**src/rtl/time_keeper_if.sv**
```systemverilog
// Control and time bus between the timekeeping core and its user-interface / display consumers.
interface time_keeper_if;
  logic       set_mode;
  logic       sel;
  logic       inc;
  logic [5:0] current_hour;
  logic [5:0] current_min;
  logic [5:0] current_sec;
  logic       current_am_pm;
  logic       sec_tick;
  logic [1:0] set_field;

  modport master (
    output set_mode, sel, inc,
    input  current_hour, current_min, current_sec, current_am_pm, sec_tick, set_field
  );

  modport slave (
    input  set_mode, sel, inc,
    output current_hour, current_min, current_sec, current_am_pm, sec_tick, set_field
  );
endinterface

```
**src/rtl/time_keeper.sv**
```systemverilog
// 12-hour clock core: a prescaler derives 1 Hz advances from clk.
// A set mode freezes counting and edits one field at a time.
module time_keeper #(
  parameter int DIV = 50000000
) (
  input  logic          clk,
  input  logic          rst,
  time_keeper_if.slave  bus
);

  localparam int             PW     = $clog2(DIV);
  localparam logic [PW-1:0] PRE_MAX = PW'(DIV - 1);

  typedef enum logic [1:0] {
    FIELD_HOUR = 2'd0,
    FIELD_MIN  = 2'd1,
    FIELD_SEC  = 2'd2,
    FIELD_AMPM = 2'd3
  } field_e;

  logic [PW-1:0] pre_q,  pre_d;
  logic [5:0]    hour_q, hour_d;
  logic [5:0]    min_q,  min_d;
  logic [5:0]    sec_q,  sec_d;
  logic          pm_q,   pm_d;
  logic          tick_q, tick_d;
  field_e        field_q, field_d;

  always_ff @(posedge clk or posedge rst) begin
    if (rst) begin
      pre_q   <= '0;
      hour_q  <= '0;
      min_q   <= '0;
      sec_q   <= '0;
      pm_q    <= 1'b0;
      tick_q  <= 1'b0;
      field_q <= FIELD_HOUR;
    end else begin
      pre_q   <= pre_d;
      hour_q  <= hour_d;
      min_q   <= min_d;
      sec_q   <= sec_d;
      pm_q    <= pm_d;
      tick_q  <= tick_d;
      field_q <= field_d;
    end
  end

  // Set mode takes priority, so a freeze landing on a wrap cycle suppresses that advance.
  always_comb begin
    pre_d   = pre_q;
    hour_d  = hour_q;
    min_d   = min_q;
    sec_d   = sec_q;
    pm_d    = pm_q;
    tick_d  = 1'b0;
    field_d = field_q;

    if (bus.set_mode) begin
      pre_d = '0;
      if (bus.inc) begin
        case (field_q)
          FIELD_HOUR: hour_d = (hour_q >= 6'd11) ? 6'd0 : hour_q + 6'd1;
          FIELD_MIN:  min_d  = (min_q  >= 6'd59) ? 6'd0 : min_q  + 6'd1;
          FIELD_SEC:  sec_d  = 6'd0;
          FIELD_AMPM: pm_d   = ~pm_q;
          default:    ;
        endcase
      end
      if (bus.sel) begin
        field_d = field_e'(field_q + 2'd1);
      end
    end else if (pre_q == PRE_MAX) begin
      pre_d  = '0;
      tick_d = 1'b1;
      if (sec_q >= 6'd59) begin
        sec_d = 6'd0;
        if (min_q >= 6'd59) begin
          min_d = 6'd0;
          if (hour_q >= 6'd11) begin
            hour_d = 6'd0;
            pm_d   = ~pm_q;
          end else begin
            hour_d = hour_q + 6'd1;
          end
        end else begin
          min_d = min_q + 6'd1;
        end
      end else begin
        sec_d = sec_q + 6'd1;
      end
    end else begin
      pre_d = pre_q + PW'(1);
    end
  end

  assign bus.current_hour  = hour_q;
  assign bus.current_min   = min_q;
  assign bus.current_sec   = sec_q;
  assign bus.current_am_pm = pm_q;
  assign bus.sec_tick      = tick_q;
  assign bus.set_field     = field_q;

endmodule

```
**src/flat_wrapper.sv**
```systemverilog
// flat-port wrapper written by rule: the top's interface ports become plain ports
module time_keeper_flat 
#(
  parameter int DIV = 50000000
)
  (clk, rst, bus_set_mode, bus_sel, bus_inc, bus_current_hour, bus_current_min, bus_current_sec, bus_current_am_pm, bus_sec_tick, bus_set_field);
  time_keeper_if bus_i ();
  input  logic clk;
  input  logic rst;
  input wire logic [$bits(bus_i.set_mode)-1:0] bus_set_mode;
  input wire logic [$bits(bus_i.sel)-1:0] bus_sel;
  input wire logic [$bits(bus_i.inc)-1:0] bus_inc;
  output wire logic [$bits(bus_i.current_hour)-1:0] bus_current_hour;
  output wire logic [$bits(bus_i.current_min)-1:0] bus_current_min;
  output wire logic [$bits(bus_i.current_sec)-1:0] bus_current_sec;
  output wire logic [$bits(bus_i.current_am_pm)-1:0] bus_current_am_pm;
  output wire logic [$bits(bus_i.sec_tick)-1:0] bus_sec_tick;
  output wire logic [$bits(bus_i.set_field)-1:0] bus_set_field;
  assign bus_i.set_mode = bus_set_mode;
  assign bus_i.sel = bus_sel;
  assign bus_i.inc = bus_inc;
  assign bus_current_hour = bus_i.current_hour;
  assign bus_current_min = bus_i.current_min;
  assign bus_current_sec = bus_i.current_sec;
  assign bus_current_am_pm = bus_i.current_am_pm;
  assign bus_sec_tick = bus_i.sec_tick;
  assign bus_set_field = bus_i.set_field;
  time_keeper #(.DIV(DIV)) u_core (.clk(clk), .rst(rst), .bus(bus_i));
endmodule
```
**config.mk**
```make
export PLATFORM = asap7
export DESIGN_NAME = time_keeper_flat
export DESIGN_NICKNAME = d
export VERILOG_FILES = /design/src/rtl/time_keeper_if.sv /design/src/rtl/time_keeper.sv /design/src/flat_wrapper.sv
export SDC_FILE = /design/constraint.sdc
export NUM_CORES = 1
export LEC_CHECK = 0
export BUFFER_PORTS_ARGS = -buffer_cell BUFx2_ASAP7_75t_R
export CORE_UTILIZATION = 45
export CORNER = BC
export DETAILED_ROUTE_END_ITERATION = 8
export GPL_ROUTABILITY_DRIVEN = 0
export PLACE_DENSITY = 0.68
export RECOVER_POWER = 50
export SKIP_LAST_GASP = 1
export SLEW_MARGIN = 5
export SYNTH_ARGS = -nofsm -noshare
export SYNTH_HDL_FRONTEND = slang
export SYNTH_SLANG_ARGS = --single-unit
```
**constraint.sdc**
```tcl
# times in ps, capacitances in fF
create_clock -name clk -period 239 [get_ports clk]
set_clock_uncertainty 5 [all_clocks]
set_input_delay 23.9 -clock clk [delete_from_list [all_inputs] [get_ports clk]]
set_output_delay 23.9 -clock clk [all_outputs]
set_load 1 [all_outputs]
```
**asap7_excerpts/config.mk**
```make
# From asap7/config.mk (excerpt)
# A value set with ?= is a default, which the design's own settings replace.
export DONT_USE_CELLS          = *x1p*_ASAP7* *xp*_ASAP7*
export DONT_USE_CELLS          += SDF* ICG*
export MIN_ROUTING_LAYER       ?= M2
export MIN_CLK_ROUTING_LAYER   ?= M4
export MAX_ROUTING_LAYER       ?= M7
```
**asap7_excerpts/tech.lef**
```lef
# From asap7/lef/asap7_tech_1x_201209.lef (excerpt)
LAYER M1
  TYPE ROUTING ;
  DIRECTION VERTICAL ;
  PITCH 0.036 ;
  WIDTH 0.018 ;
END M1
LAYER M2
  TYPE ROUTING ;
  DIRECTION HORIZONTAL ;
  WIDTH 0.018 ;
  PITCH 0.045 0.036 ;
END M2
LAYER M3
  TYPE ROUTING ;
  DIRECTION VERTICAL ;
  PITCH 0.036 ;
  WIDTH 0.018 ;
END M3
LAYER M4
  TYPE ROUTING ;
  DIRECTION HORIZONTAL ;
  PITCH 0.048 ;
  WIDTH 0.024 ;
END M4
LAYER M5
  TYPE ROUTING ;
  DIRECTION VERTICAL ;
  PITCH 0.048 ;
  WIDTH 0.024 ;
END M5
LAYER M6
  TYPE ROUTING ;
  DIRECTION HORIZONTAL ;
  PITCH 0.064 ;
  WIDTH 0.032 ;
END M6
LAYER M7
  TYPE ROUTING ;
  DIRECTION VERTICAL ;
  PITCH 0.064 ;
  WIDTH 0.032 ;
  TYPE ROUTING ;
  DIRECTION VERTICAL ;
END M7
# From asap7/lef/asap7sc7p5t_28_R_1x_220121a.lef (excerpt)
SITE asap7sc7p5t
  CLASS CORE ;
  SIZE 0.054 BY 0.270 ;
END asap7sc7p5t
```
**asap7_excerpts/setRC.tcl**
```tcl
# From asap7/setRC.tcl (excerpt)
# kohm/um and fF/um, for estimates until the routed wires are extracted.
set_layer_rc -layer M2 -resistance 4.62311E-02 -capacitance 1.84542E-01
set_layer_rc -layer M3 -resistance 3.63251E-02 -capacitance 1.53955E-01
set_layer_rc -layer M4 -resistance 2.03083E-02 -capacitance 1.89434E-01
set_layer_rc -layer M5 -resistance 1.93005E-02 -capacitance 1.71593E-01
set_layer_rc -layer M6 -resistance 1.18619E-02 -capacitance 1.76146E-01
set_layer_rc -layer M7 -resistance 1.25311E-02 -capacitance 1.47030E-01
set_wire_rc -signal -resistance 3.23151E-02 -capacitance 1.73323E-01
set_wire_rc -clock -resistance 5.13971E-02 -capacitance 1.44549E-01
```
**asap7_excerpts/cells.lib**
```liberty
/* Excerpt of the cell library that the flow read, with its values unchanged. It holds, for a
   selection of cell families, the type with the most instances after synthesis (run 1). It also
   covers part of the worst setup path after synthesis (run 1). Delay tables are given for some arcs
   of that path, cut to the rows and columns near its slews and loads. Units and nominal conditions,
   the same in each file, are given once. Other cells, attributes and tables are omitted. */
/* asap7/lib/NLDM/asap7sc7p5t_INVBUF_RVT_FF_nldm_220122.lib.gz */
library (asap7sc7p5t_INVBUF_RVT_FF_nldm_211120) {
  delay_model : table_lookup;
  capacitive_load_unit (1,ff);
  leakage_power_unit : "1pW";
  time_unit : "1ps";
  voltage_unit : "1V";
  input_threshold_pct_fall : 50;
  input_threshold_pct_rise : 50;
  nom_temperature : 0;
  nom_voltage : 0.77;
  output_threshold_pct_fall : 50;
  output_threshold_pct_rise : 50;
  slew_lower_threshold_pct_fall : 10;
  slew_lower_threshold_pct_rise : 10;
  slew_upper_threshold_pct_fall : 90;
  slew_upper_threshold_pct_rise : 90;
  operating_conditions (PVT_0P77V_0C) {
    process : 1;
    temperature : 0;
    voltage : 0.77;
  }
  lu_table_template (delay_template_7x7_x1) {
    variable_1 : input_net_transition;
    variable_2 : total_output_net_capacitance;
  }
  cell (BUFx3_ASAP7_75t_R) {
    area : 0.08748;
    pin (Y) {
      direction : output;
      function : "A";
      timing () {
        related_pin : "A";
        timing_sense : positive_unate;
        timing_type : combinational;
        cell_fall (delay_template_7x7_x1) {
          index_1 ("10, 20");
          index_2 ("5.76, 11.52, 23.04");
          values ( \
            "18.1104, 22.91, 31.9999", \
            "21.196, 26.0084, 35.091" \
          );
        }
      }
    }
    pin (A) {
      direction : input;
      capacitance : 0.693513;
    }
  }
  cell (INVx1_ASAP7_75t_R) {
    area : 0.04374;
    leakage_power () {
      value : 32.6162;
    }
    pin (Y) {
      direction : output;
      function : "!A";
    }
    pin (A) {
      direction : input;
      capacitance : 0.683716;
    }
  }
}
/* asap7/lib/NLDM/asap7sc7p5t_SIMPLE_RVT_FF_nldm_211120.lib.gz */
library (asap7sc7p5t_SIMPLE_RVT_FF_nldm_250407) {
  lu_table_template (delay_template_7x7) {
    variable_1 : input_net_transition;
    variable_2 : total_output_net_capacitance;
  }
  cell (AND2x4_ASAP7_75t_R) {
    area : 0.1458;
    pin (Y) {
      direction : output;
      function : "(A * B)";
      timing () {
        related_pin : "B";
        timing_sense : positive_unate;
        timing_type : combinational;
        cell_rise (delay_template_7x7) {
          index_1 ("5, 10");
          index_2 ("2.88, 5.76");
          values ( \
            "14.0492, 16.5452", \
            "15.5063, 17.9984" \
          );
        }
      }
    }
    pin (A) {
      direction : input;
      capacitance : 1.12829;
    }
    pin (B) {
      direction : input;
      capacitance : 1.0873;
    }
  }
  cell (AND3x1_ASAP7_75t_R) {
    area : 0.08748;
    cell_leakage_power : 64.4823;
    leakage_power () {
      value : 64.4823;
    }
    pin (Y) {
      direction : output;
      function : "(A * B * C)";
    }
    pin (A) {
      direction : input;
      capacitance : 0.653322;
    }
    pin (B) {
      direction : input;
      capacitance : 0.612447;
    }
    pin (C) {
      direction : input;
      capacitance : 0.645417;
    }
  }
  cell (OR5x1_ASAP7_75t_R) {
    area : 0.11664;
    pin (Y) {
      direction : output;
      function : "(A) + (B) + (C) + (D) + (E)";
      timing () {
        related_pin : "A";
        timing_sense : positive_unate;
        timing_type : combinational;
        cell_fall (delay_template_7x7) {
          index_1 ("20, 40");
          index_2 ("0.72, 1.44");
          values ( \
            "28.3299, 31.511", \
            "33.325, 36.5633" \
          );
        }
      }
    }
    pin (A) {
      direction : input;
      capacitance : 0.56734;
    }
    pin (B) {
      direction : input;
      capacitance : 0.522478;
    }
    pin (C) {
      direction : input;
      capacitance : 0.520474;
    }
    pin (D) {
      direction : input;
      capacitance : 0.52088;
    }
    pin (E) {
      direction : input;
      capacitance : 0.561649;
    }
  }
  cell (XOR2x2_ASAP7_75t_R) {
    area : 0.16038;
    pin (Y) {
      direction : output;
      function : "(A * !B) + (!A * B)";
      timing () {
        related_pin : "B";
        timing_sense : non_unate;
        timing_type : combinational;
        cell_rise (delay_template_7x7) {
          index_1 ("10, 20");
          index_2 ("1.44, 2.88, 5.76");
          values ( \
            "25.3921, 28.0178, 32.4869", \
            "28.3523, 30.9757, 35.4471" \
          );
        }
      }
    }
    pin (A) {
      direction : input;
      capacitance : 0.995826;
    }
    pin (B) {
      direction : input;
      capacitance : 1.08174;
    }
  }
}
/* asap7/lib/NLDM/asap7sc7p5t_SEQ_RVT_FF_nldm_220123.lib */
library (asap7sc7p5t_SEQ_RVT_FF_nldm_220123) {
  lu_table_template (delay_template_7x7) {
    variable_1 : input_net_transition;
    variable_2 : total_output_net_capacitance;
  }
  cell (DFFASRHQNx1_ASAP7_75t_R) {
    area : 0.37908;
    leakage_power () {
      value : 190.671;
    }
    pin (QN) {
      direction : output;
      function : "IQN";
      timing () {
        related_pin : "CLK";
        timing_sense : non_unate;
        timing_type : rising_edge;
        cell_fall (delay_template_7x7) {
          index_1 ("5, 10");
          index_2 ("2.88, 5.76");
          values ( \
            "46.7566, 56.3899", \
            "48.2945, 57.9249" \
          );
        }
      }
    }
    pin (CLK) {
      direction : input;
      capacitance : 0.503152;
    }
    pin (D) {
      direction : input;
      capacitance : 0.623429;
    }
    pin (RESETN) {
      direction : input;
      capacitance : 0.802909;
    }
    pin (SETN) {
      direction : input;
      capacitance : 1.16446;
    }
    ff (IQN,IQNN) {
      clear : "!SETN";
      clocked_on : "CLK";
      next_state : "!D";
      preset : "!RESETN";
    }
  }
}
```
# --- Cells and area after synthesis (run 1), for the excerpt's cell types ---
synth_cell_usage:
  columns: ["cell_type", "n", "total_area_um2"]
  rows:
  - ["DFFASRHQNx1", 46, 17.438]
  - ["INVx1", 30, 1.312]
  - ["AND3x1", 21, 1.837]
  - ["XOR2x2", 4, 0.642]
  - ["OR5x1", 2, 0.233]
  - ["AND2x4", 1, 0.146]
  - ["BUFx3", 1, 0.087]
  - ["types not in the excerpt (25)", 149, 15.076]
  - ["total", 254, 36.771]

# --- Worst setup path after synthesis (run 1), arc by arc ---
# No wires, ideal clock.
synth_launch:
  path_kind: "reg-to-reg"
  launch_clk_at_ps: 0.0
synth_arcs:
  columns: ["cell_type", "arc", "edges", "input_transition_ps", "load_cap_fF", "cell_delay_ps"]
  rows:
  - ["DFFASRHQNx1", "CLK->QN", "rise->fall", 0.0, 3.99, 48.9]
  - ["OR5x1", "A->Y", "fall->fall", 32.1, 0.69, 31.2]
  - ["BUFx3", "A->Y", "fall->fall", 11.4, 5.98, 18.7]
  - ["OR4x1", "C->Y", "fall->fall", 13.2, 1.33, 28.9]
  - ["BUFx6f", "A->Y", "fall->fall", 13.3, 7.65, 16.9]
  - ["OR3x1", "B->Y", "fall->fall", 10.0, 1.73, 23.7]
  - ["OR3x1", "C->Y", "fall->fall", 13.8, 2.76, 27.7]
  - ["XOR2x2", "B->Y", "fall->rise", 18.7, 1.09, 27.3]
  - ["AND2x4", "B->Y", "rise->rise", 8.2, 0.62, 13.0]
synth_path_end:
  arrival_time_ps: 236.5
  required_ps: 219.4
  setup_slack_ps: -17.0

==> results.rst, run 1 <==
.. list-table::
   :header-rows: 1

   * - Metric
     - Value
   * - Non-Filler Instances
     - 416
   * - Rows
     - 33
   * - Count of nets after finishing
     - roughly 350
   * - Post-detailed-route via-to-cell ratio
     - 6.11
   * - GRT Overall Usage
     - a little over 6%
   * - Kind of cell adding the most delay to the critical path
     - simple AND/OR/NAND/NOR gates
   * - Total wire length
     - roughly 600 um
   * - Post-route worst setup slack
     - between 5 and 6 ps
   * - DRC errors left
     - 0
   * - Highest achievable clock rate
     - roughly 4.3 GHz
   * - Synth Cell Area
     - between 30 and 40 sq um
   * - Max-Slew Margin vs Limit
     - between 50 and 60%
   * - Period Utilization, post-route
     - between 90 and 100%
   * - Netlist cell types
     - 32
   * - Net load switching power
     - approximately 210 uW
   * - Crit. path cell count
     - 6
   * - Area growth from synthesis to final layout
     - 21.8%
   * - Final standard cell area without fillers
     - about 45 sq um
   * - Peak ir drop on the vdd network
     - around 3.5 mV
   * - Largest net degree at the start of global routing
     - 47
   * - Dominant combinational cell family by area after synthesis
     - simple AND/OR/NAND/NOR gates
   * - Average wire per standard cell
     - between 1 and 1.5 um
   * - Filler cells
     - about 440
   * - Number of I/O port buffers
     - 24
   * - Sequential area share after synthesis
     - a little under half
   * - Cell count of the worst reg-to-reg path
     - 6
   * - Crit Path Category
     - reg2reg
   * - Count of final setup violators
     - 0
   * - Final Power
     - 589 uW
   * - Unrepaired setup endpoints after global routing
     - yes
   * - CTS root buffer
     - BUFx2_ASAP7_75t_R
   * - Layout cell share with drive strength beyond 1
     - 30.3%
   * - Cell taking the most area after synthesis
     - DFFASRHQNx1_ASAP7_75t_R
   * - Final worst hold slack
     - 2.34 ps
   * - Post-placement worst setup slack
     - between 5 and 6 ps
   * - Average size of a mapped cell
     - between 0.1 and 0.15 sq um
   * - Worst Setup End Kind
     - register
   * - Die width
     - approximately 11 um
   * - Count of mapped cells out of synthesis
     - between 200 and 300
   * - Hold path startpoint
     - bus_set_mode
   * - Net switching fraction of the power
     - 36.5%
   * - Cell Area, Placed
     - between 40 and 50 sq um
   * - Data arrival time at the worst-slack endpoint
     - approximately 260 ps
   * - Synthesis warning total
     - 1
   * - Result of the run
     - finished clean
   * - Detailed-routing iteration count for the pre-antenna-repair pass
     - 2
   * - Aggregate global routing overflow
     - 0
   * - Destination of the worst register-to-register timing path
     - u_core.pre_q[22]
   * - Fraction of synthesized cell area in xor and xnor cells
     - about 3.9%
   * - Clock latency on the worst-skew pair
     - just over 40 ps
   * - Detailed router's first-iteration violation count
     - 49
   * - Part of the power in combinational logic
     - 31.7%
   * - Power density cells
     - 13200 nW/um^2
   * - Slowest Stage Delay on Critical Path
     - between 40 and 50 ps
   * - Total die area
     - roughly 120 sq um
   * - H-Tree Level Count
     - 2
   * - M4 WL
     - 39 um
   * - Antenna viol nets, final
     - 0
   * - Ranking of synthesized cells by area
     - DFFASRHQNx1_ASAP7_75t_R, AND3x1_ASAP7_75t_R, OAI21x1_ASAP7_75t_R
   * - Clk pwr share
     - roughly a quarter
   * - Final HPWL from detailed placement
     - ~470 um
   * - M2 WL
     - 246 um
   * - Crit path launch type
     - register
   * - Relative contribution of sequential cells to total power
     - between 40% and 50%
   * - Count of boundary I/O pins
     - 27
   * - Flop and latch count out of synthesis
     - 46
   * - Routed length on M3
     - a little over 300 um
   * - Number of failing hold endpoints at the final stage
     - 0
   * - Top-area cell type share of the netlist area
     - 47.4%
   * - DIE HEIGHT
     - around 11 um
   * - First-pass GRT wire length
     - just over 1000 um
   * - Number of buffer and inverter instances along the worst setup path
     - 0
   * - Num CTS Buffers
     - 5
   * - Count of placed standard cells including taps
     - 402
   * - Final min period
     - 233 ps
   * - Antenna diode count
     - 0
   * - Fraction of the mapped netlist area in adder cells
     - 0%
   * - Max FO, Critical Path
     - 4
   * - Reg2Reg Setup Slack
     - roughly 5.6 ps
   * - Endpoint of the worst setup timing path
     - u_core.pre_q[22]
   * - Clock tree from TritonCTS
     - done
   * - Critical-path cell list
     - OR5x1, OR4x1, OR3x1, OR3x1, XOR2x2, AND2x4
   * - Via count of the first global-routing pass
     - about 2.3k
   * - Clock transition at the register clock pins on the worst setup and hold paths after CTS
     - 30 ps
   * - Number of max-capacitance violations reported
     - 0
   * - Area share of and/or/nand/nor cells after synthesis
     - about 27%
   * - Worst flop-to-flop path startpoint
     - u_core.pre_q[4]
   * - Pins over their slew limit
     - 0
   * - Maximum buffer depth of the clock tree
     - 2
   * - Routed vias
     - 2543
   * - Initial Utilization
     - a little under half
   * - LEAKAGE
     - approximately 23 nW
   * - Compound-gate portion of the synthesized area
     - approximately 15%
   * - Number of clock sinks
     - 46
   * - Hold WC Path Type
     - in2reg
   * - Critical-path top delay cell
     - DFFASRHQNx1_ASAP7_75t_R
   * - Worst Max-Slew Pin Slew
     - around 150 ps
   * - Launch point of the worst path
     - u_core.pre_q[4]
   * - Core Footprint
     - 79.9 sq um
   * - Internal power of the cells
     - approximately 370 uW
   * - Cell mode on critical path
     - OR3x1_ASAP7_75t_R
   * - Critical Path RT
     - roughly 260 ps
[power groups by stage]
stage / combinational (mW) / clock (mW) / sequential [mW]
after floorplan: 0.139 / 0 / 0.261
after global placement: 0.186 / 0 / 0.261
after detailed placement: 0.188 / 0 / 0.262
after CTS: 0.189 / 0.150 / 0.255
after global routing: 0.197 / 0.157 / 0.258
final: 0.187 / 0.147 / 0.255
[state kept, by name, indices dropped and copies added (netlist names)]
| signal | cells |
|---|---|
| u_core.bus.current_hour | 4 |
| u_core.bus.current_sec | 6 |
| u_core.bus.set_field | 2 |
| u_core.bus.current_am_pm | 1 |
| u_core.pre_q | 26 |
| u_core.bus.current_min | 6 |
| u_core.bus.sec_tick | 1 |
[per-layer routing]
layer  up-vias  track usage [%]  part of all wire, %
M1        1002                -                    -
M2        1411             14.2                   41
M3         111             12.8                   50
M4          19             1.48                  6.5
M5           0             1.84                  2.5
M6           0                0                    0
M7           -                0                    0
[worst reg2reg max path, stage delays in order, from the launching register on]
cell and delay (ps):
DFFASRHQNx1_ASAP7_75t_R 46, OR5x1_ASAP7_75t_R 39, OR4x1_ASAP7_75t_R 36, OR3x1_ASAP7_75t_R 27
OR3x1_ASAP7_75t_R 28, XOR2x2_ASAP7_75t_R 28, AND2x4_ASAP7_75t_R 13
[cells in the mapped netlist (all sizes together)]
library cell / instances
INV: 30
XNOR2: 5
OR4: 8
OAI22: 1
NOR2: 17
NOR3: 2
AO22: 6
OR5: 2
AND4: 4
OR2: 10
DFFASRHQN: 46
BUF: 9
OA21: 9
AO21: 12
AND3: 22
AOI22: 1
OR3: 15
OAI21: 14
OA211: 2
TIEHI: 1
NAND2: 9
XOR2: 4
AOI211: 1
AND5: 3
TIELO: 1
AND2: 15
AOI21: 5
[per-stage QoR]
| step | TNS [ps] | utilization, % |
|---|---|---|
| after CTS | 0 | 55.7 |
| final | 0 | 56.1 |
| after floorplan | -31.1 | - |
| after detailed placement | 0 | 54.6 |
| after global routing | -0.484 | 56.1 |
| after global placement | 0 | 54.6 |
[area by class of cell]
cell class | count | area [sq um] | share of cell area (%)
clock buffer | 6 | 0.539 | 1.20
clock inverter | 2 | 0.146 | 0.326
inverter | 30 | 1.31 | 2.93
multi-input combinational | 167 | 17.2 | 38.4
sequential | 46 | 17.4 | 38.9
tap | 66 | 1.92 | 4.30
tie | 48 | 2.10 | 4.69
timing repair buffer | 51 | 4.13 | 9.22
[how the worst min path moves through the flow]
stage                              endpoint  slack, ps  cells past startpoint
global placement           u_core.pre_q[19]         37                      1
global route        u_core.bus.set_field[0]          2                      4
detailed placement  u_core.bus.set_field[0]         37                      3
finish              u_core.bus.set_field[0]          2                      3
CTS                 u_core.bus.set_field[0]          1                      3
floorplan           u_core.bus.set_field[0]         22                      2
[logic make-up (layout without fill, tap and decap cells)]
logic type                after synthesis  in the layout
and+or+nand+nor                       107            107
AOI/OAI and AO/OA                      51             51
DFF                                    46             46
buffers and inverters                  39             89
xor gates and xnor gates                9              9
other                                   2             48
[placed cells by master, fill, tap and decap left out, types with 4 or more instances in the layout]
| cell | count |
|---|---|
| DFFASRHQNx1_ASAP7_75t_R | 46 |
| TIEHIx1_ASAP7_75t_R | 46 |
| BUFx2_ASAP7_75t_R | 32 |
| INVx1_ASAP7_75t_R | 30 |
| BUFx3_ASAP7_75t_R | 23 |
| AND3x1_ASAP7_75t_R | 21 |
| NOR2x1_ASAP7_75t_R | 17 |
| OR3x1_ASAP7_75t_R | 15 |
| OAI21x1_ASAP7_75t_R | 14 |
| AND2x2_ASAP7_75t_R | 14 |
| AO21x1_ASAP7_75t_R | 12 |
| OR2x2_ASAP7_75t_R | 10 |
| OA21x2_ASAP7_75t_R | 9 |
| NAND2x1_ASAP7_75t_R | 9 |
| OR4x1_ASAP7_75t_R | 8 |
| AO22x1_ASAP7_75t_R | 6 |
| XNOR2x2_ASAP7_75t_R | 5 |
| AOI21x1_ASAP7_75t_R | 5 |
| AND4x1_ASAP7_75t_R | 4 |
| XOR2x2_ASAP7_75t_R | 4 |
[what timing repair did]
action,in CTS,in global routing
hold buffers,1,0
hold endpoints to repair,1,0
resized for setup,0,0
setup buffers,1,4
pin swaps,0,1
endpoints found under the setup margin,1,2
gates cloned,0,0
No activity file was read; power rests on OpenSTA's default activity.
==> inputs of run 2 (changes only) <==
- CORE_ASPECT_RATIO: not set -> 0.8
==> run 2 against run 1 <==
Total power decreased by 3.4%. Design area is 1.3% lower. Clock power fell by 14%. Die area is 0.19% higher. Critical path depth rose by 1. Sequential power is essentially flat. Critical path type unchanged. Highest routed layer unchanged.
==> results.rst, run 2 (same netlist as run 1, synthesis figures left out) <==
.. list-table::
   :header-rows: 1

   * - Metric
     - Value
   * - Peak ir drop on the vdd network
     - 4.81 mV (+37%)
   * - Hold WC Path Type
     - in2reg
   * - Final min period
     - 233 ps (+0.0896 ps)
   * - Crit path launch type
     - register
   * - M2 GRT Util
     - 16.3% (+2.1 points)
   * - Die width
     - 12.1 um (+9.7%)
   * - Critical Path RT
     - 262 ps (about the same)
   * - Routed length on M3
     - 281 um (-7.3%)
   * - Initial Utilization
     - 46.8% (+0.72 points)
   * - GRT Overall Usage
     - 6.53% (+0.31 points)
   * - Antenna diode count
     - 0 (unchanged)
   * - LEAKAGE
     - 22.4 nW (-2.3%)
   * - H-Tree Level Count
     - 2 (unchanged)
   * - Post-route core utilization
     - 56.2% (+0.13 points)
   * - Critical-path cell list
     - OR5x1, BUFx3, NOR3x1, AND5x2, OA21x2, AND4x1, AO21x1
   * - DRC errors left
     - 0 (unchanged)
   * - Hold path startpoint
     - bus_set_mode
   * - Worst Setup End Kind
     - register
   * - CTS root buffer
     - BUFx2_ASAP7_75t_R
   * - Slowest Stage Delay on Critical Path
     - 47 ps (about the same)
   * - Via count of the first global-routing pass
     - 2354 (+0.60%)
   * - Pins over their slew limit
     - 0 (unchanged)
   * - Data arrival time at the worst-slack endpoint
     - 257 ps (about the same)
   * - Worst flop-to-flop path startpoint
     - u_core.pre_q[4]
   * - Commonest cells after routing, fill and taps aside
     - DFFASRHQNx1_ASAP7_75t_R, TIEHIx1_ASAP7_75t_R, BUFx2_ASAP7_75t_R
   * - Number of instances on the worst hold path
     - 3 (unchanged)
   * - Detailed-routing iteration count for the pre-antenna-repair pass
     - 2 (unchanged)
   * - Number of clock sinks
     - 46 (unchanged)
   * - Count of boundary I/O pins
     - 27 (unchanged)
   * - Critical-path top delay cell
     - DFFASRHQNx1_ASAP7_75t_R
   * - Number of max-capacitance violations reported
     - 0 (unchanged)
   * - M4 WL
     - 58 um (+49%)
   * - Cell Area, Placed
     - 43.5 sq um (-0.33%)
   * - Count of final setup violators
     - 0 (unchanged)
   * - Final standard cell area without fillers
     - 44.2 sq um (-1.3%)
   * - M4 routing resource usage after global routing
     - 2.13% (+0.65 points)
   * - Period Utilization, post-route
     - 97.7% (about the same)
   * - Max FO, Critical Path
     - 6 (+2)
   * - Maximum buffer depth of the clock tree
     - 2 (unchanged)
   * - First-pass GRT wire length
     - 1050 um (+3.9%)
   * - Average wire per standard cell
     - 1.52 um (+4.9%)
   * - Post-placement worst setup slack
     - 9.70 ps (+4.17 ps)
   * - Final HPWL from detailed placement
     - 457 um (-1.8%)
   * - Total die area
     - 122 sq um (+0.19%)
   * - DIE HEIGHT
     - 10.1 um (-8.6%)
   * - Largest net degree at the start of global routing
     - 47 (unchanged)
   * - Number of I/O port buffers
     - 24 (unchanged)
   * - Highest achievable clock rate
     - 4.28 GHz (about the same)
   * - Register containing the most flip-flops in the final layout
     - u_core.pre_q
   * - Count of nets after finishing
     - 352 (-0.56%)
   * - Power density cells
     - 12900 nW/um^2 (-2.1%)
   * - Layout cell share with drive strength beyond 1
     - 29.7% (-0.60 points)
   * - Core Footprint
     - 78.6 sq um (-1.5%)
   * - Area growth from synthesis to final layout
     - 20.2%
   * - Non-Filler Instances
     - 405 (-2.6%)
   * - Result of the run
     - finished clean
   * - Routed vias
     - 2549 (+0.24%)
   * - Unrepaired setup endpoints after global routing
     - yes
   * - Total negative slack for setup checks
     - 0 ps (unchanged)
   * - Detailed router's first-iteration violation count
     - 58 (+18%)
   * - Worst Max-Slew Pin Slew
     - 159 ps (+11.0 ps)
   * - Clock transition at the register clock pins on the worst setup and hold paths after CTS
     - 28 ps (-2 ps)
   * - Antenna viol nets, final
     - 0 (unchanged)
   * - M3 Resource Use GR
     - 11.9% (-0.90 points)
   * - Max FFs per register
     - 26 (unchanged)
   * - Clock tree from TritonCTS
     - done
   * - M2 WL
     - 261 um (+6.1%)
   * - Post-detailed-route via-to-cell ratio
     - 6.29 (+3.0%)
   * - Filler cells
     - 414 (-6.8%)
   * - Global route hottest layer
     - M2
   * - Clock latency on the worst-skew pair
     - 41 ps (about the same)
   * - Final worst hold slack
     - 4.96 ps (+2.62 ps)
   * - Crit Path Category
     - reg2reg
   * - Launch point of the worst path
     - u_core.pre_q[4]
   * - Aggregate global routing overflow
     - 0 (unchanged)
   * - Total wire length
     - 617 um (+2.2%)
   * - Cell count of the worst reg-to-reg path
     - 7 (+1)
   * - Num CTS Buffers
     - 5 (unchanged)
   * - Final Power
     - 569 uW (-3.4%)
   * - Rows
     - 29 (-12%)
   * - Count of placed standard cells including taps
     - 395 (-1.7%)
   * - Post-route worst setup slack
     - 5.52 ps (-0.0896 ps)
   * - Number of failing hold endpoints at the final stage
     - 0 (unchanged)
   * - Max-Slew Margin vs Limit
     - 50.5% (-3.4 points)
run 2: metal layers:
metal,vias up,share of wire [%]
M4,21,9.4
M1,997,-
M7,-,0
M2,1409,42
M5,0,2.4
M6,0,0
M3,122,46
run 2: power by group:
| group | internal, mW | switching, mW |
|---|---|---|
| registers | 0.226 | 0.0288 |
| clock network | 0.0391 | 0.0870 |
| logic | 0.0965 | 0.0913 |
| total | 0.362 | 0.207 |
run 2: final cells by class:
| cell class | instances | area, sq um | share of cell area (%) |
|---|---|---|---|
| clock buffer | 7 | 0.510 | 1.15 |
| tap | 58 | 1.69 | 3.83 |
| sequential | 46 | 17.4 | 39.5 |
| timing repair buffer | 49 | 3.95 | 8.94 |
| tie | 48 | 2.10 | 4.75 |
| multi-input combinational | 167 | 17.2 | 38.9 |
| inverter | 30 | 1.31 | 2.97 |
run 2: final timing paths:
check / to / slack, ps
min in group asynchronous: u_core.bus.current_am_pm / 17
worst max-delay path: u_core.bus.current_min[2] / 6
worst max register to register: u_core.bus.current_min[2] / 6
max in group asynchronous: u_core.pre_q[4] / 175
worst min register to register: u_core.bus.current_min[4] / 39
worst min-delay path: u_core.pre_q[16] / 5
run 2: repair_timing:
| action | CTS | global route |
|---|---|---|
| setup endpoints to repair | 0 | 5 |
| hold buffers | 2 | 0 |
| resized for setup | 0 | 0 |
| setup buffers | 0 | 1 |
| hold endpoints to repair | 1 | 0 |
run 2: critical path, delay by kind of cell (launching register included):
family	cells	cell delay, ps
simple gates	4	110
compound gates	2	37
buf+inv	1	20
flops	1	47
==> inputs of run 3 (changes only) <==
- RECOVER_POWER: 50 -> 100
==> run 3 against run 2 <==
Register-to-register slack barely moved. Maximum frequency barely moved. Sequential power barely moved. Largest power group unchanged. Routed wire length did not move. Total power fell by 0.13%. Cell count did not move. Design area barely moved. Critical path type unchanged. Count of clock-buffer cells in the layout did not move.
==> results.rst, run 3 (same netlist as run 1, synthesis figures left out) <==
.. list-table::
   :header-rows: 1

   * - Metric
     - Value
   * - Commonest cells after routing, fill and taps aside
     - DFFASRHQNx1_ASAP7_75t_R, TIEHIx1_ASAP7_75t_R, BUFx2_ASAP7_75t_R
   * - Data arrival time at the worst-slack endpoint
     - 257 ps (about the same)
   * - Routed length on M3
     - 281 um (unchanged)
   * - LEAKAGE
     - 22.4 nW (-0.33%)
   * - Slowest Stage Delay on Critical Path
     - 47 ps (about the same)
   * - Detailed router's first-iteration violation count
     - 58 (unchanged)
   * - Antenna diode count
     - 0 (unchanged)
   * - Maximum buffer depth of the clock tree
     - 2 (unchanged)
   * - Count of final setup violators
     - 0 (unchanged)
   * - Critical-path top delay cell
     - DFFASRHQNx1_ASAP7_75t_R
   * - Detailed-routing iteration count for the pre-antenna-repair pass
     - 2 (unchanged)
   * - First-pass GRT wire length
     - 1050 um (unchanged)
   * - Largest net degree at the start of global routing
     - 47 (unchanged)
   * - Hold WC Path Type
     - in2reg
   * - Post-placement worst setup slack
     - 9.70 ps (unchanged)
   * - M4 WL
     - 58 um (unchanged)
   * - Non-Filler Instances
     - 405 (unchanged)
   * - Post-route worst setup slack
     - 5.52 ps (+0.000420 ps)
   * - Unrepaired setup endpoints after global routing
     - yes
   * - Die width
     - 12.1 um (unchanged)
   * - Number of buffer and inverter instances along the worst setup path
     - 1 (unchanged)
   * - Max-Slew Margin vs Limit
     - 50.5% (about the same)
   * - Internal power of the cells
     - 361 uW (-0.19%)
   * - Filler cells
     - 413 (-0.24%)
   * - Antenna viol nets, final
     - 0 (unchanged)
   * - Total wire length
     - 617 um (unchanged)
   * - Clk pwr share
     - 22.2% (about the same)
   * - GRT Overall Usage
     - 6.53% (unchanged)
   * - Count of nets after finishing
     - 352 (unchanged)
   * - Net load switching power
     - 207 uW (about the same)
   * - Total die area
     - 122 sq um (unchanged)
   * - Number of max-capacitance violations reported
     - 0 (unchanged)
   * - Number of failing hold endpoints at the final stage
     - 0 (unchanged)
   * - Final min period
     - 233 ps (-0.000420 ps)
   * - Crit Path Category
     - reg2reg
   * - Core Footprint
     - 78.6 sq um (unchanged)
   * - Via count of the first global-routing pass
     - 2354 (unchanged)
   * - Area growth from synthesis to final layout
     - 20.1% (about the same)
   * - Total negative slack for setup checks
     - 0 ps (unchanged)
   * - Relative contribution of sequential cells to total power
     - 44.9% (about the same)
   * - Count of boundary I/O pins
     - 27 (unchanged)
   * - Net switching fraction of the power
     - 36.4% (+0.036 points)
   * - Post-route core utilization
     - 56.2% (about the same)
   * - Kind of cell adding the most delay to the critical path
     - simple AND/OR/NAND/NOR gates
   * - Clock transition at the register clock pins on the worst setup and hold paths after CTS
     - 28 ps (about the same)
   * - Critical Path RT
     - 262 ps (about the same)
   * - Initial Utilization
     - 46.8% (unchanged)
   * - Power density cells
     - 12900 nW/um^2 (about the same)
   * - Final Power
     - 568 uW (-0.13%)
   * - Max FFs per register
     - 26 (unchanged)
   * - M2 WL
     - 261 um (unchanged)
   * - Critical-path cell list
     - OR5x1, BUFx3, NOR3x1, AND5x2, OA21x2, AND4x1, AO21x1
   * - Clock tree from TritonCTS
     - done
   * - Register containing the most flip-flops in the final layout
     - u_core.pre_q
   * - Clock latency on the worst-skew pair
     - 41 ps (about the same)
   * - Period Utilization, post-route
     - 97.7% (about the same)
   * - CTS root buffer
     - BUFx2_ASAP7_75t_R
   * - Aggregate global routing overflow
     - 0 (unchanged)
   * - Layout cell share with drive strength beyond 1
     - 29.7% (unchanged)
   * - DIE HEIGHT
     - 10.1 um (unchanged)
   * - Routed vias
     - 2547 (-0.078%)
   * - Average wire per standard cell
     - 1.52 um (unchanged)
   * - Part of the power in combinational logic
     - 32.9% (about the same)
   * - Post-detailed-route via-to-cell ratio
     - 6.29 (about the same)
   * - Crit path launch type
     - register
   * - Count of placed standard cells including taps
     - 395 (unchanged)
   * - Final HPWL from detailed placement
     - 457 um (unchanged)
   * - Number of clock sinks
     - 46 (unchanged)
   * - Max FO, Critical Path
     - 6 (unchanged)
   * - Result of the run
     - finished clean
   * - Peak ir drop on the vdd network
     - 4.81 mV (about the same)
   * - Num CTS Buffers
     - 5 (unchanged)
   * - Highest achievable clock rate
     - 4.28 GHz (about the same)
   * - Rows
     - 29 (unchanged)
   * - Number of I/O port buffers
     - 24 (unchanged)
   * - DRC errors left
     - 0 (unchanged)
   * - Worst Setup End Kind
     - register
   * - Worst Max-Slew Pin Slew
     - 159 ps (-0.00189 ps)
   * - H-Tree Level Count
     - 2 (unchanged)
   * - Pins over their slew limit
     - 0 (unchanged)
-- run 3: worst paths after layout --
path,start,to,slack [ps],cells after the start
setup / recovery,u_core.pre_q[4],u_core.bus.current_min[2],6,7
hold / removal,bus_set_mode,u_core.pre_q[16],5,3
setup reg to reg,u_core.pre_q[4],u_core.bus.current_min[2],6,7
hold reg to reg,u_core.bus.current_min[4],u_core.bus.current_min[4],39,1
max in group asynchronous,rst,u_core.pre_q[4],175,3
min in group asynchronous,rst,u_core.bus.current_am_pm,17,3
-- run 3: layer usage --
| layer | global-route usage [%] | vias up | share of wire [%] |
|---|---|---|---|
| M1 | - | 997 | - |
| M2 | 16.3 | 1407 | 42 |
| M3 | 11.9 | 122 | 46 |
| M4 | 2.13 | 21 | 9.4 |
| M5 | 1.82 | 0 | 2.4 |
| M6 | 0 | 0 | 0 |
| M7 | 0 | - | 0 |
-- run 3: power groups by stage --
| stage | clock network, mW | registers (mW) | logic [mW] |
|---|---|---|---|
| after floorplan | 0 | 0.261 | 0.139 |
| final | 0.126 | 0.255 | 0.187 |
| after global routing | 0.135 | 0.259 | 0.199 |
| after detailed placement | 0 | 0.261 | 0.187 |
| after global placement | 0 | 0.261 | 0.186 |
| after CTS | 0.128 | 0.255 | 0.188 |
-- run 3: cell type report --
class	count	area (sq um)	share of cell area, %
tie cells	48	2.10	4.75
multi-input cells	167	17.2	38.9
flip-flops and latches	46	17.4	39.5
inverters	30	1.31	2.97
clock buffers	7	0.510	1.16
repair buffers	49	3.92	8.88
well taps	58	1.69	3.83
-- run 3: stage by stage --
stage                     hold WS (ps)  area, sq um
after floorplan                   21.9         38.8
after global placement            37.7         43.5
after detailed placement          37.5         43.5
after CTS                         3.98         44.1
after global routing              3.17         44.2
final                             4.96         44.2
-- run 3: tightest hold or removal path, delay by kind of cell --
family          cells  cell delay (ps)
compound gates      1               14
buf+inv             1               19
simple gates        1                6
-- run 3: repair_timing --
item                                    CTS  global route
hold buffers                              2             0
gates resized for setup                   0             0
setup buffers                             0             1
endpoints found under the hold margin     1             0
endpoints found under the setup margin    0             5
